===== config.mk =====
export PLATFORM = asap7
export DESIGN_NAME = seg_display_arbiter
export DESIGN_NICKNAME = d
export VERILOG_FILES = /design/src/rtl/seg_disp_pkg.sv /design/src/rtl/rr_pick.sv /design/src/rtl/seg_display_arbiter.sv
export SDC_FILE = /design/constraint.sdc
export NUM_CORES = 1
export LEC_CHECK = 0
export ABC_AREA = 1
export BUFFER_PORTS_ARGS = -buffer_cell BUFx4_ASAP7_75t_R
export CAP_MARGIN = 25
export CELL_PAD_IN_SITES_DETAIL_PLACEMENT = 1
export CELL_PAD_IN_SITES_GLOBAL_PLACEMENT = 1
export CORE_AREA = 2.5 2.5 18.3 18.5
export CORNER = TC
export CTS_CLUSTER_DIAMETER = 25
export DETAILED_ROUTE_END_ITERATION = 10
export DIE_AREA = 0 0 20.8 21
export MAX_ROUTING_LAYER = M5
export PLACE_DENSITY = 0.85
export SLEW_MARGIN = 40
export SYNTH_ARGS = -nofsm -noshare
export SYNTH_HDL_FRONTEND = slang
export SYNTH_HIERARCHICAL = 1
export SYNTH_MINIMUM_KEEP_SIZE = 0
export SYNTH_SLANG_ARGS = --single-unit

===== constraint.sdc =====
# times in ps, capacitances in fF
create_clock -name clk -period 730 [get_ports clk]
set_input_delay 219 -clock clk [delete_from_list [all_inputs] [get_ports clk]]
set_output_delay 219 -clock clk [all_outputs]
set_load 3 [all_outputs]

===== src/rtl/seg_disp_pkg.sv =====
// Shared types and constants for the seven-segment display arbiter.
package seg_disp_pkg;

  typedef enum logic [1:0] {
    IDLE = 2'd0,
    OWN  = 2'd1,
    GAP  = 2'd2
  } state_t;

  localparam int FRAME_W = 32;
  localparam int DIGITS  = 8;

  localparam logic [FRAME_W-1:0] BLANK_FRAME = 32'hFFFF_FFFF;

endpackage


===== src/rtl/rr_pick.sv =====
// Combinational round-robin picker: first asserted request at or after ptr, with wrap.
module rr_pick #(
  parameter int NREQ = 4
) (
  input  logic [NREQ-1:0]         req,
  input  logic [$clog2(NREQ)-1:0] ptr,
  output logic [NREQ-1:0]         gnt,
  output logic [$clog2(NREQ)-1:0] idx,
  output logic                    any
);

  localparam int IW = $clog2(NREQ);

  // Walk the ring starting at ptr; the first hit wins.
  always_comb begin
    int j;
    j   = 0;
    gnt = '0;
    idx = '0;
    any = 1'b0;
    for (int i = 0; i < NREQ; i++) begin
      j = int'(ptr) + i;
      if (j >= NREQ) j = j - NREQ;
      if (!any && req[j]) begin
        any    = 1'b1;
        idx    = IW'(j);
        gnt[j] = 1'b1;
      end
    end
  end

endmodule


===== src/rtl/seg_display_arbiter.sv =====
// Round-robin owner of the 8-digit display with min/max hold and a blank gap
// between owners. Frame and blank mask are registered toward the scanner.
module seg_display_arbiter
  import seg_disp_pkg::*;
#(
  parameter int NREQ     = 4,
  parameter int MIN_HOLD = 50_000_000,
  parameter int MAX_HOLD = 200_000_000
) (
  input  logic                    clk,
  input  logic                    rst,
  input  logic [NREQ-1:0]         req,
  input  logic [FRAME_W*NREQ-1:0] frame_in,
  input  logic                    lz_en,
  output logic [NREQ-1:0]         gnt,
  output logic                    busy,
  output logic [FRAME_W-1:0]      disp_data,
  output logic [DIGITS-1:0]       disp_blank
);

  localparam int IW = $clog2(NREQ);
  localparam int HW = $clog2(MAX_HOLD + 1);
  localparam logic [HW-1:0] MIN_LIM = HW'(MIN_HOLD - 1);
  localparam logic [HW-1:0] MAX_LIM = HW'(MAX_HOLD - 1);
  localparam logic [HW-1:0] SAT     = HW'(MAX_HOLD);

  // Blank a digit when it and every digit above it are zero; digit 0 always shows.
  function automatic logic [DIGITS-1:0] lz_mask(input logic [FRAME_W-1:0] f);
    logic [DIGITS-1:0] m;
    logic              zero_above;
    m          = '0;
    zero_above = 1'b1;
    for (int d = DIGITS - 1; d >= 1; d--) begin
      zero_above = zero_above & (f[4*d +: 4] == 4'h0);
      m[d]       = zero_above;
    end
    return m;
  endfunction

  state_t             state, state_nx;
  logic [IW-1:0]      owner, owner_nx, ptr, ptr_nx, pick_idx, ptr_after;
  logic [HW-1:0]      hold_cnt, hold_nx;
  logic [NREQ-1:0]    gnt_nx, pick_gnt;
  logic               busy_nx, pick_any, rel_cond, pre_cond;
  logic [FRAME_W-1:0] data_nx, sel_frame;
  logic [DIGITS-1:0]  blank_nx;

  rr_pick #(.NREQ(NREQ)) u_pick (
    .req (req),
    .ptr (ptr),
    .gnt (pick_gnt),
    .idx (pick_idx),
    .any (pick_any)
  );

  assign sel_frame = frame_in[FRAME_W*owner +: FRAME_W];
  // gnt is one-hot on owner while in OWN, so it masks the owner out of req.
  assign rel_cond  = !req[owner] && (hold_cnt >= MIN_LIM);
  assign pre_cond  = (hold_cnt >= MAX_LIM) && |(req & ~gnt);
  assign ptr_after = (owner == IW'(NREQ - 1)) ? '0 : owner + 1'b1;

  // Next-state and next-output decode; everything holds unless a branch changes it.
  always_comb begin
    state_nx = state;
    owner_nx = owner;
    ptr_nx   = ptr;
    hold_nx  = hold_cnt;
    gnt_nx   = gnt;
    busy_nx  = busy;
    data_nx  = disp_data;
    blank_nx = disp_blank;
    case (state)
      IDLE, GAP: begin
        state_nx = IDLE;
        if (pick_any) begin
          state_nx = OWN;
          owner_nx = pick_idx;
          gnt_nx   = pick_gnt;
          busy_nx  = 1'b1;
          hold_nx  = '0;
        end
      end
      OWN: begin
        // Release and preemption lead to the same GAP entry and pointer
        // update, so the two need no separate priority.
        if (rel_cond || pre_cond) begin
          state_nx = GAP;
          gnt_nx   = '0;
          busy_nx  = 1'b0;
          hold_nx  = '0;
          ptr_nx   = ptr_after;
          data_nx  = BLANK_FRAME;
          blank_nx = '1;
        end else begin
          if (hold_cnt != SAT) hold_nx = hold_cnt + 1'b1;
          if (req[owner]) begin
            data_nx  = sel_frame;
            blank_nx = lz_en ? lz_mask(sel_frame) : '0;
          end
        end
      end
      default: begin
        state_nx = IDLE;
        gnt_nx   = '0;
        busy_nx  = 1'b0;
        data_nx  = BLANK_FRAME;
        blank_nx = '1;
      end
    endcase
  end

  // State and output registers with synchronous active-low reset.
  always_ff @(posedge clk) begin
    if (!rst) begin
      state      <= IDLE;
      owner      <= '0;
      ptr        <= '0;
      hold_cnt   <= '0;
      gnt        <= '0;
      busy       <= 1'b0;
      disp_data  <= BLANK_FRAME;
      disp_blank <= '1;
    end else begin
      state      <= state_nx;
      owner      <= owner_nx;
      ptr        <= ptr_nx;
      hold_cnt   <= hold_nx;
      gnt        <= gnt_nx;
      busy       <= busy_nx;
      disp_data  <= data_nx;
      disp_blank <= blank_nx;
    end
  end

endmodule


==> results of run 1 <==
layout make-up:
class,instances,area (um2)
Inverter,117,5.35
Tap cell,116,3.38
Clock buffer,10,1.36
Clock inverter,6,0.802
Fill cell,1857,119
Timing Repair Buffer,197,21.2
Multi-Input combinational cell,694,72.1
Sequential cell,79,23.1
worst reg2reg max path, stage delays in order, from the launching register on:
cell      delay, ps
DFFHQNx2         58
BUFx3            61
INVx3            83
OAI21x1          31
AOI21x1          15
NOR2x1           31
INVx1            20
AOI21x1          22
NOR3x1           24
AOI21x1          16
BUFx3            66
NAND2x1          53
NAND2x1          22
worst paths after layout:
path,to,slack [ps],from,cells past startpoint
setup / recovery,hold_cnt[7],176,req[3],15
hold / removal,busy,54,busy,1
setup reg to reg,disp_blank[2],215,owner[1],12
hold reg to reg,busy,54,busy,1
cells in the mapped netlist (3+ instances only):
cell type  count  area (um2)
BUFx12f        3       0.787
NOR2x2         6       0.875
BUFx6f         5       0.729
NAND3x1       21        3.37
NAND2x2       15        2.19
INVx2          6       0.350
INVx1        108        4.72
OA21x2        36        3.67
BUFx2         21        1.53
OAI21x1       71        8.28
NAND2x1      158        13.8
NOR2x1       182        15.9
DFFHQNx1      79        23.0
OR3x1          8       0.700
OR2x2         17        1.49
AO22x1        16        2.10
AO21x1        18        1.57
AND2x2        26        2.27
AND4x1         4       0.408
NOR3x1        12        1.92
AND3x1         8       0.700
XOR2x2        20        3.21
BUFx3         18        1.57
AOI21x1       64        7.46
registers in the layout (all words and copies together), names as in the netlist:
| signal | count |
|---|---|
| busy | 1 |
| disp_blank | 8 |
| disp_data | 32 |
| gnt | 4 |
| hold_cnt | 28 |
| owner | 2 |
| ptr | 2 |
| state | 2 |
through the flow:
step | setup slack [ps] | utilization (%) | cells | cell area (um2)
6_report | 176 | 51.7 | 1219 | 127
5_1_grt | 173 | 51.7 | 1219 | 127
4_1_cts | 190 | 51.5 | 1217 | 127
3_5_place_dp | 122 | 50.6 | 1201 | 124
3_3_place_gp | 130 | 50.0 | 1194 | 123
2_1_floorplan | 134 | - | 938 | 105
report_power, final:
group          switching [mW]  total, mW  internal, mW
combinational          0.0901      0.161        0.0708
clock                  0.0533     0.0941        0.0408
sequential            0.00508      0.144         0.139
logic make-up (layout without fill, tap and decap cells):
logic type      after synthesis  after routing  share of synthesized area (%)
simple gates                462            462                           42.4
buf+inv                     165            330                           9.55
compound gates              210            210                           22.7
xor+xnor                     22             22                           3.38
flops                        79             79                           21.9
routing by layer:
| layer | routed length, um | up-vias | GRT usage, % |
|---|---|---|---|
| M1 | - | 3264 | - |
| M2 | 1030 | 4243 | 15.5 |
| M3 | 1250 | 305 | 14.7 |
| M4 | 232 | 160 | 2.77 |
| M5 | 280 | 0 | 4.42 |
| M6 | 0 | 0 | - |
| M7 | 0 | - | - |
placed cells by master, fill, tap and decap left out, types with 2 or more instances in the layout:
master	count
BUFx4	188
NOR2x1	182
NAND2x1	158
INVx1	106
DFFHQNx1	77
OAI21x1	71
AOI21x1	64
OA21x2	36
AND2x2	26
NAND3x1	21
XOR2x2	20
AO21x1	17
OR2x2	17
AO22x1	16
NAND2x2	15
NOR3x1	12
OR3x1	8
AND3x1	8
BUFx3	8
INVx2	7
NOR2x2	6
INVx3	5
AND4x1	4
BUFx16f	3
BUFx6f	3
NAND3x2	2
OR4x1	2
INVx6	2
BUFx12f	2
DFFHQNx2	2
==> results.yml, run 1 <==
cts:
  cts_resized: 0
  clk_pin_slew_ps: 26
  clock_path_buffers: 2
  htreeDepth: 3
  cts_buffers: 9
  cts_tree: "done"
  insertion_delay_ps: 67
  cts_hold_buf: 0
  root_buffer: "BUFx4"
  clock-sinks: 79
  postCtsSetupBuffers: 0
timing:
  worst_pin_slew_ps: 177
  setup_tns_ps: 0
  skew_ps: 5.00
  setup_viol_count_final: 0
  period_share_pct: 75.8
  whs_ps: 54.2
  final-hold-violation-count: 0
  period_needed_ps: 554
  max_slew_margin_pct: 44.6
  grt_setup_unrepaired: "no"
  slew_viol_final: 0
  timing.fmax_ghz: 1.81
pwr:
  power_leakage_nw: 114
  ir_drop_v: 0.00127
  cellPowerDensity_nw_per_um2: 3140
  p_total_mw: 0.399
synth:
  synthDistinctLibCells: 37
  syn_inst: 938
  ys_async_sr_fraction_pct: 0
  netlist_area_um2: 105
  yosysWarnings: 33
  synth_seq_area_share_pct: 21.9
  synth-seq-cells: 79
  synth_flop_cell: "DFFHQNx1"
  synth.avg_cell_area_um2: 0.112
  synthesis.nets: 1073
setup_path:
  slowest_delay_ps: 49
  cp.arrival_ps: 612
  crit_top_cell: "NAND2x1"
  crit_path_max_fanout: 27
  cp-start-kind: "input pin"
  cp-end-kind: "flop"
  path_buf_inv: 3
  cp_data_required_time_ps: 789
  crit_type: "in -> reg"
  slowest_stage: "AOI21x1"
  cp_cell_sequence: "BUFx4, INVx1, NAND2x1, NAND2x1, NAND2x1, AOI21x1, NAND2x2, NAND2x1, AND2x2, NOR2x1, AOI21x1, AOI21x1, BUFx6f, NAND2x1, AOI21x1"
  cp_top_family: "simple AND/OR/NAND/NOR gates"
floorplanning:
  placementRows: 58
  coreArea_um2: 246
  dieArea_um2: 437
  fp.dieH_um: 21
  dieWidth_um: 20.8
  start_util_pct: 42.7
  io_pins: 180
run_status:
  status: "complete, no violations"
global_route:
  grt_pass1_wl_um: 4240
  grt_overflow: 0
  grt_pass1_vias: 7996
  grt_use_total_pct: 9.92
  grt_max_degree: 59
cells_and_area:
  layout.nets: 1233
  diodes: 0
  layout-drive-gt1-share_pct: 31.7
  area_delta_synth_final_pct: 21.0
placement:
  dp_hpwl_um: 2280
  gp_congestion: 0.578
  port_buffers: 179
run:
  cap_violations: 0
routing:
  drt-total-wl_um: 2800
  drtIter0Drc: 81
  vias_per_cell: 6.54
  vias: 7972
  drc: 0
  ant_nets: 0
  wl_per_cell_um: 2.30
  firstDrtPassIters: 3
min_path:
  min_path_type: "reg -> reg"
Power figures use the tool's default switching activity.
==> inputs of run 2 (changes only) <==
Clock period 730 ps to 530 ps, I/O delays scaled along.
==> run 2 against run 1 <==
Net effect: first-iteration DRC count up 43%; clock-buffer cell count up 4; worst hold slack better by 1.7 ps; register-to-register slack worse by 130 ps; total power up 51%; global-route usage about the same; sequential cell count unchanged; routed wire length down 0.21%; clock power up 98%.
==> results.yml, run 2 (same netlist as run 1, synthesis figures left out) <==
run_status:
  status: "complete, no violations"
cts:
  cts_buffers: 9
  insertion_delay_ps: 67
  clk_pin_slew_ps: 26
  cts_tree: "done"
  cts_resized: 0
  htreeDepth: 3
  clock-sinks: 79
  postCtsSetupBuffers: 0
  root_buffer: "BUFx4"
  cts_hold_buf: 0
  clock_path_buffers: 2
setup_path:
  cp_data_required_time_ps: 584
  cp-start-kind: "flop"
  reg2reg_depth: 14
  cp_top_family: "simple AND/OR/NAND/NOR gates"
  path_buf_inv: 3
  cp_cell_sequence: "INVx1, BUFx3, XNOR2x1, OAI21x1, OAI21x1, NAND2x2, NAND2x1, AND2x4, NOR2x2, AOI21x1, AOI21x1, BUFx6f, NOR2x1, NOR2x1"
  worst_r2r_endpoint: "hold_cnt[0]"
  r2r_setup_slack_ps: 88
  slowest_stage: "DFFHQNx1"
  slowest_delay_ps: 54
  cp.arrival_ps: 496
  cp-end-kind: "flop"
  timing.rr.start: "ptr[0]"
  crit_type: "reg -> reg"
  crit_path_max_fanout: 22
timing:
  period_share_pct: 83.4
  final-hold-violation-count: 0
  skew_ps: 4.47
  timing.fmax_ghz: 2.26
  worst_pin_slew_ps: 177
  grt_setup_unrepaired: "no"
  whs_ps: 55.9
  slew_viol_final: 0
  period_needed_ps: 442
  setup_tns_ps: 0
  setup_ws_ps: 88.2
  max_slew_margin_pct: 44.8
  setup_viol_count_final: 0
floorplanning:
  dieArea_um2: 437
  dieWidth_um: 20.8
  fp.dieH_um: 21
  io_pins: 180
  start_util_pct: 42.7
  placementRows: 58
  coreArea_um2: 246
cells_and_area:
  most-common-layout-cells: "188 x BUFx4, 181 x NOR2x1, 158 x NAND2x1, 106 x INVx1, 77 x DFFHQNx1"
  finalNonFillerCells: 1218
  layout-drive-gt1-share_pct: 31.8
  layout.nets: 1232
  area_delta_synth_final_pct: 20.8
  reg.largest.list: "disp_data: 32 flops, hold_cnt: 28 flops, disp_blank: 8 flops"
  regMostFlops: "disp_data"
  fill_cells: 1832
  layout_commonest_cell: "BUFx4"
  diodes: 0
  largest_reg_flops: 32
pwr:
  p_int_mw: 0.400
  clockPowerShare_pct: 31.0
  cellPowerDensity_nw_per_um2: 4740
  p_total_mw: 0.602
  power_frac_seq_pct: 33.0
  switching_share_pct: 33.5
  ir_drop_v: 0.00155
  power_leakage_nw: 113
  p_sw_mw: 0.202
  combinationalPowerShare_pct: 36.0
routing:
  drtIter0Drc: 116
  drt-total-wl_um: 2790
  wl_per_cell_um: 2.29
  ant_nets: 0
  drc: 0
  firstDrtPassIters: 4
  vias_per_cell: 6.55
  vias: 7977
placement:
  placedCellCount: 1202
  gp_congestion: 0.584
  port_buffers: 179
  dp_hpwl_um: 2280
  post-place-ws_ps: 22.3
min_path:
  min_path_type: "reg -> reg"
  whs_path_depth: 1
  min_to: "busy"
  hold_path_startpoint: "busy"
global_route:
  grt_overflow: 0
  grt_max_degree: 65
  grt_use_total_pct: 9.94
  grt_pass1_vias: 7907
  grt_pass1_wl_um: 4240
run:
  cap_violations: 0
run 2: worst max-delay path by stage:
| stage | startpoint | end | slack (ps) | cells past startpoint |
|---|---|---|---|---|
| final | ptr[0] | hold_cnt[0] | 88 | 14 |
| after global routing | ptr[0] | hold_cnt[8] | 73 | 14 |
| after CTS | ptr[0] | hold_cnt[11] | 93 | 14 |
| after detailed placement | req[3] | hold_cnt[0] | 22 | 14 |
| after global placement | req[3] | hold_cnt[0] | 30 | 14 |
| after floorplan | req[3] | hold_cnt[25] | 4 | 14 |
run 2: layout make-up:
type | count | area [um2] | area share, %
inverter | 117 | 5.34 | 4.20
timing repair buffer | 196 | 20.0 | 15.7
multi-input combinational | 694 | 72.2 | 56.8
tap | 116 | 3.38 | 2.66
clock buffer | 14 | 2.87 | 2.26
sequential | 79 | 23.1 | 18.2
clock inverter | 2 | 0.175 | 0.138
run 2: per-stage QoR:
stage / cell area [um2] / util [%]
global route: 127 / 51.6
global placement: 124 / 50.4
detailed placement: 124 / 50.4
floorplan: 105 / -
CTS: 127 / 51.6
finish: 127 / 51.6
run 2: metal layers:
layer,wire (um),vias up,track usage (%)
M1,-,3260,-
M2,1050,4201,15.9
M3,1220,355,14.5
M4,234,161,2.85
M5,280,0,4.21
M6,0,0,-
M7,0,-,-
run 2: worst reg2reg max path, stage by stage, from the launching register on:
cell and delay [ps]:
DFFHQNx1 54, INVx1 21, BUFx3 44, XNOR2x1 42, OAI21x1 19, OAI21x1 34
NAND2x2 28, NAND2x1 17, AND2x4 30, NOR2x2 18, AOI21x1 17, AOI21x1 20
BUFx6f 40, NOR2x1 32, NOR2x1 13
run 2: power groups by stage:
| stage | Sequential [mW] | Combinational, mW | Clock [mW] |
|---|---|---|---|
| CTS | 0.199 | 0.219 | 0.187 |
| floorplan | 0.204 | 0.160 | 0 |
| finish | 0.199 | 0.217 | 0.186 |
| global placement | 0.206 | 0.216 | 0 |
| detailed placement | 0.206 | 0.218 | 0 |
| global route | 0.199 | 0.228 | 0.192 |
==> inputs of run 3 (changes only) <==
Clock period 530 ps to 435 ps, I/O delays scaled along.
==> run 3 against run 2 <==
Net effect: clock skew rose by 0.077 ps; core utilization rose by 0.87 points; worst setup slack got worse by 62 ps; worst hold slack got worse by 2.1 ps; register-to-register slack got worse by 62 ps; clock power fell by 5%; first-iteration DRC count rose by 6.0%; clock-buffer cell count did not move; largest cell class unchanged; largest power group unchanged.
==> results.yml, run 3 (same netlist as run 1, synthesis figures left out) <==
setup_path:
  cp.arrival_ps: 459
  cp_data_required_time_ps: 486
  cp-end-kind: "flop"
  crit_path_max_fanout: 19
  cp-start-kind: "flop"
  crit_type: "reg -> reg"
cts:
  cts_buffers: 9
  cts_resized: 0
  clock_path_buffers: 2
  insertion_delay_ps: 66
  clock-sinks: 79
  postCtsSetupBuffers: 0
  clk_pin_slew_ps: 26
  htreeDepth: 3
  cts_tree: "done"
  root_buffer: "BUFx4"
  cts_hold_buf: 0
global_route:
  grt_overflow: 0
  grt_pass1_wl_um: 4230
  grt_use_total_pct: 9.85
  grt_max_degree: 55
  grt_pass1_vias: 8012
routing:
  vias: 8056
  drtIter0Drc: 123
  drc: 0
  ant_nets: 0
  dr_wl_m4_um: 244
  firstDrtPassIters: 4
  drt-total-wl_um: 2780
  wl_per_cell_um: 2.25
  wl_m3_um: 1260
  vias_per_cell: 6.53
  wl_m2_um: 1010
placement:
  placedCellCount: 1218
  gp_congestion: 0.588
  dp_hpwl_um: 2320
  port_buffers: 179
  post-place-ws_ps: -12.9
min_path:
  min_path_type: "reg -> reg"
timing:
  skew_ps: 4.54
  setup_ws_ps: 26.1
  timing.fmax_ghz: 2.45
  slew_viol_final: 0
  max_slew_margin_pct: 64.0
  period_share_pct: 94.0
  grt_setup_unrepaired: "no"
  period_needed_ps: 409
  final-hold-violation-count: 0
  setup_tns_ps: 0
  setup_viol_count_final: 0
  worst_pin_slew_ps: 115
cells_and_area:
  layout-drive-gt1-share_pct: 34.3
  finalNonFillerCells: 1234
  largest_reg_flops: 32
  layout.nets: 1248
  layout_commonest_cell: "BUFx4"
  post-route-util_pct: 52.5
  reg.largest.list: "disp_data: 32 flops, hold_cnt: 28 flops, disp_blank: 8 flops"
  area_delta_synth_final_pct: 22.8
  regMostFlops: "disp_data"
  most-common-layout-cells: "188 x BUFx4, 179 x NOR2x1, 146 x NAND2x1, 103 x INVx1, 77 x DFFHQNx1"
  diodes: 0
  fill_cells: 1827
pwr:
  power_leakage_nw: 116
  p_total_mw: 0.691
  cellPowerDensity_nw_per_um2: 5350
  ir_drop_v: 0.00200
run:
  cap_violations: 0
floorplanning:
  placementRows: 58
  dieArea_um2: 437
  io_pins: 180
  fp.dieH_um: 21
  dieWidth_um: 20.8
  start_util_pct: 42.7
  coreArea_um2: 246
run_status:
  status: "complete, no violations"
-- run 3: path summary, 6_finish.rpt --
path	startpoint	slack [ps]	end	depth (start not counted)
max	ptr[0]	26	hold_cnt[13]	16
min	busy	54	busy	1
max reg2reg	ptr[0]	26	hold_cnt[13]	16
min reg2reg	busy	54	busy	1
-- run 3: final cells by class --
class	instances	area [um2]	area share (%)
clock buffers	14	2.10	1.63
clock inverters	2	0.175	0.135
inverters	117	5.51	4.27
multi-input cells	694	73.1	56.6
flip-flops and latches	79	23.1	17.9
well taps	116	3.38	2.62
repair buffers	212	21.9	16.9
-- run 3: report_power, final --
part           leakage (nW)  switching, mW  total, mW  internal [mW]
logic                  95.2          0.152      0.271          0.119
clock network          3.05         0.0817      0.177         0.0958
registers              17.4        0.00976      0.243          0.233
total                   116          0.243      0.691          0.448
-- run 3: critical path, cell delays in order, from the launching register on --
cell and delay (ps):
DFFHQNx1 52, INVx1 14, BUFx6f 30, INVx4 24
NAND2x2 18, NAND2x1 12, NAND2x1 16, AOI21x1 20
NAND2x2 21, NAND2x1 17, AND2x4 25, NOR2x2 15
AOI21x1 19, AOI21x1 28, BUFx3 45, NAND2x2 13
AOI21x1 13
-- run 3: per-layer routing --
layer / vias to the layer above / share of wire, % / GRT usage (%)
M3: 359 / 45 / 15.0
M2: 4234 / 36 / 15.3
M5: 0 / 9.4 / 3.92
M7: - / 0 / -
M4: 170 / 8.8 / 2.77
M6: 0 / 0 / -
M1: 3293 / - / -
-- run 3: per-stage QoR --
stage          cell area (um2)  hold WS [ps]
2_1_floorplan              106          51.9
3_3_place_gp               127          53.7
3_5_place_dp               127          54.3
4_1_cts                    129          54.2
5_1_grt                    129          56.1
6_report                   129          53.8
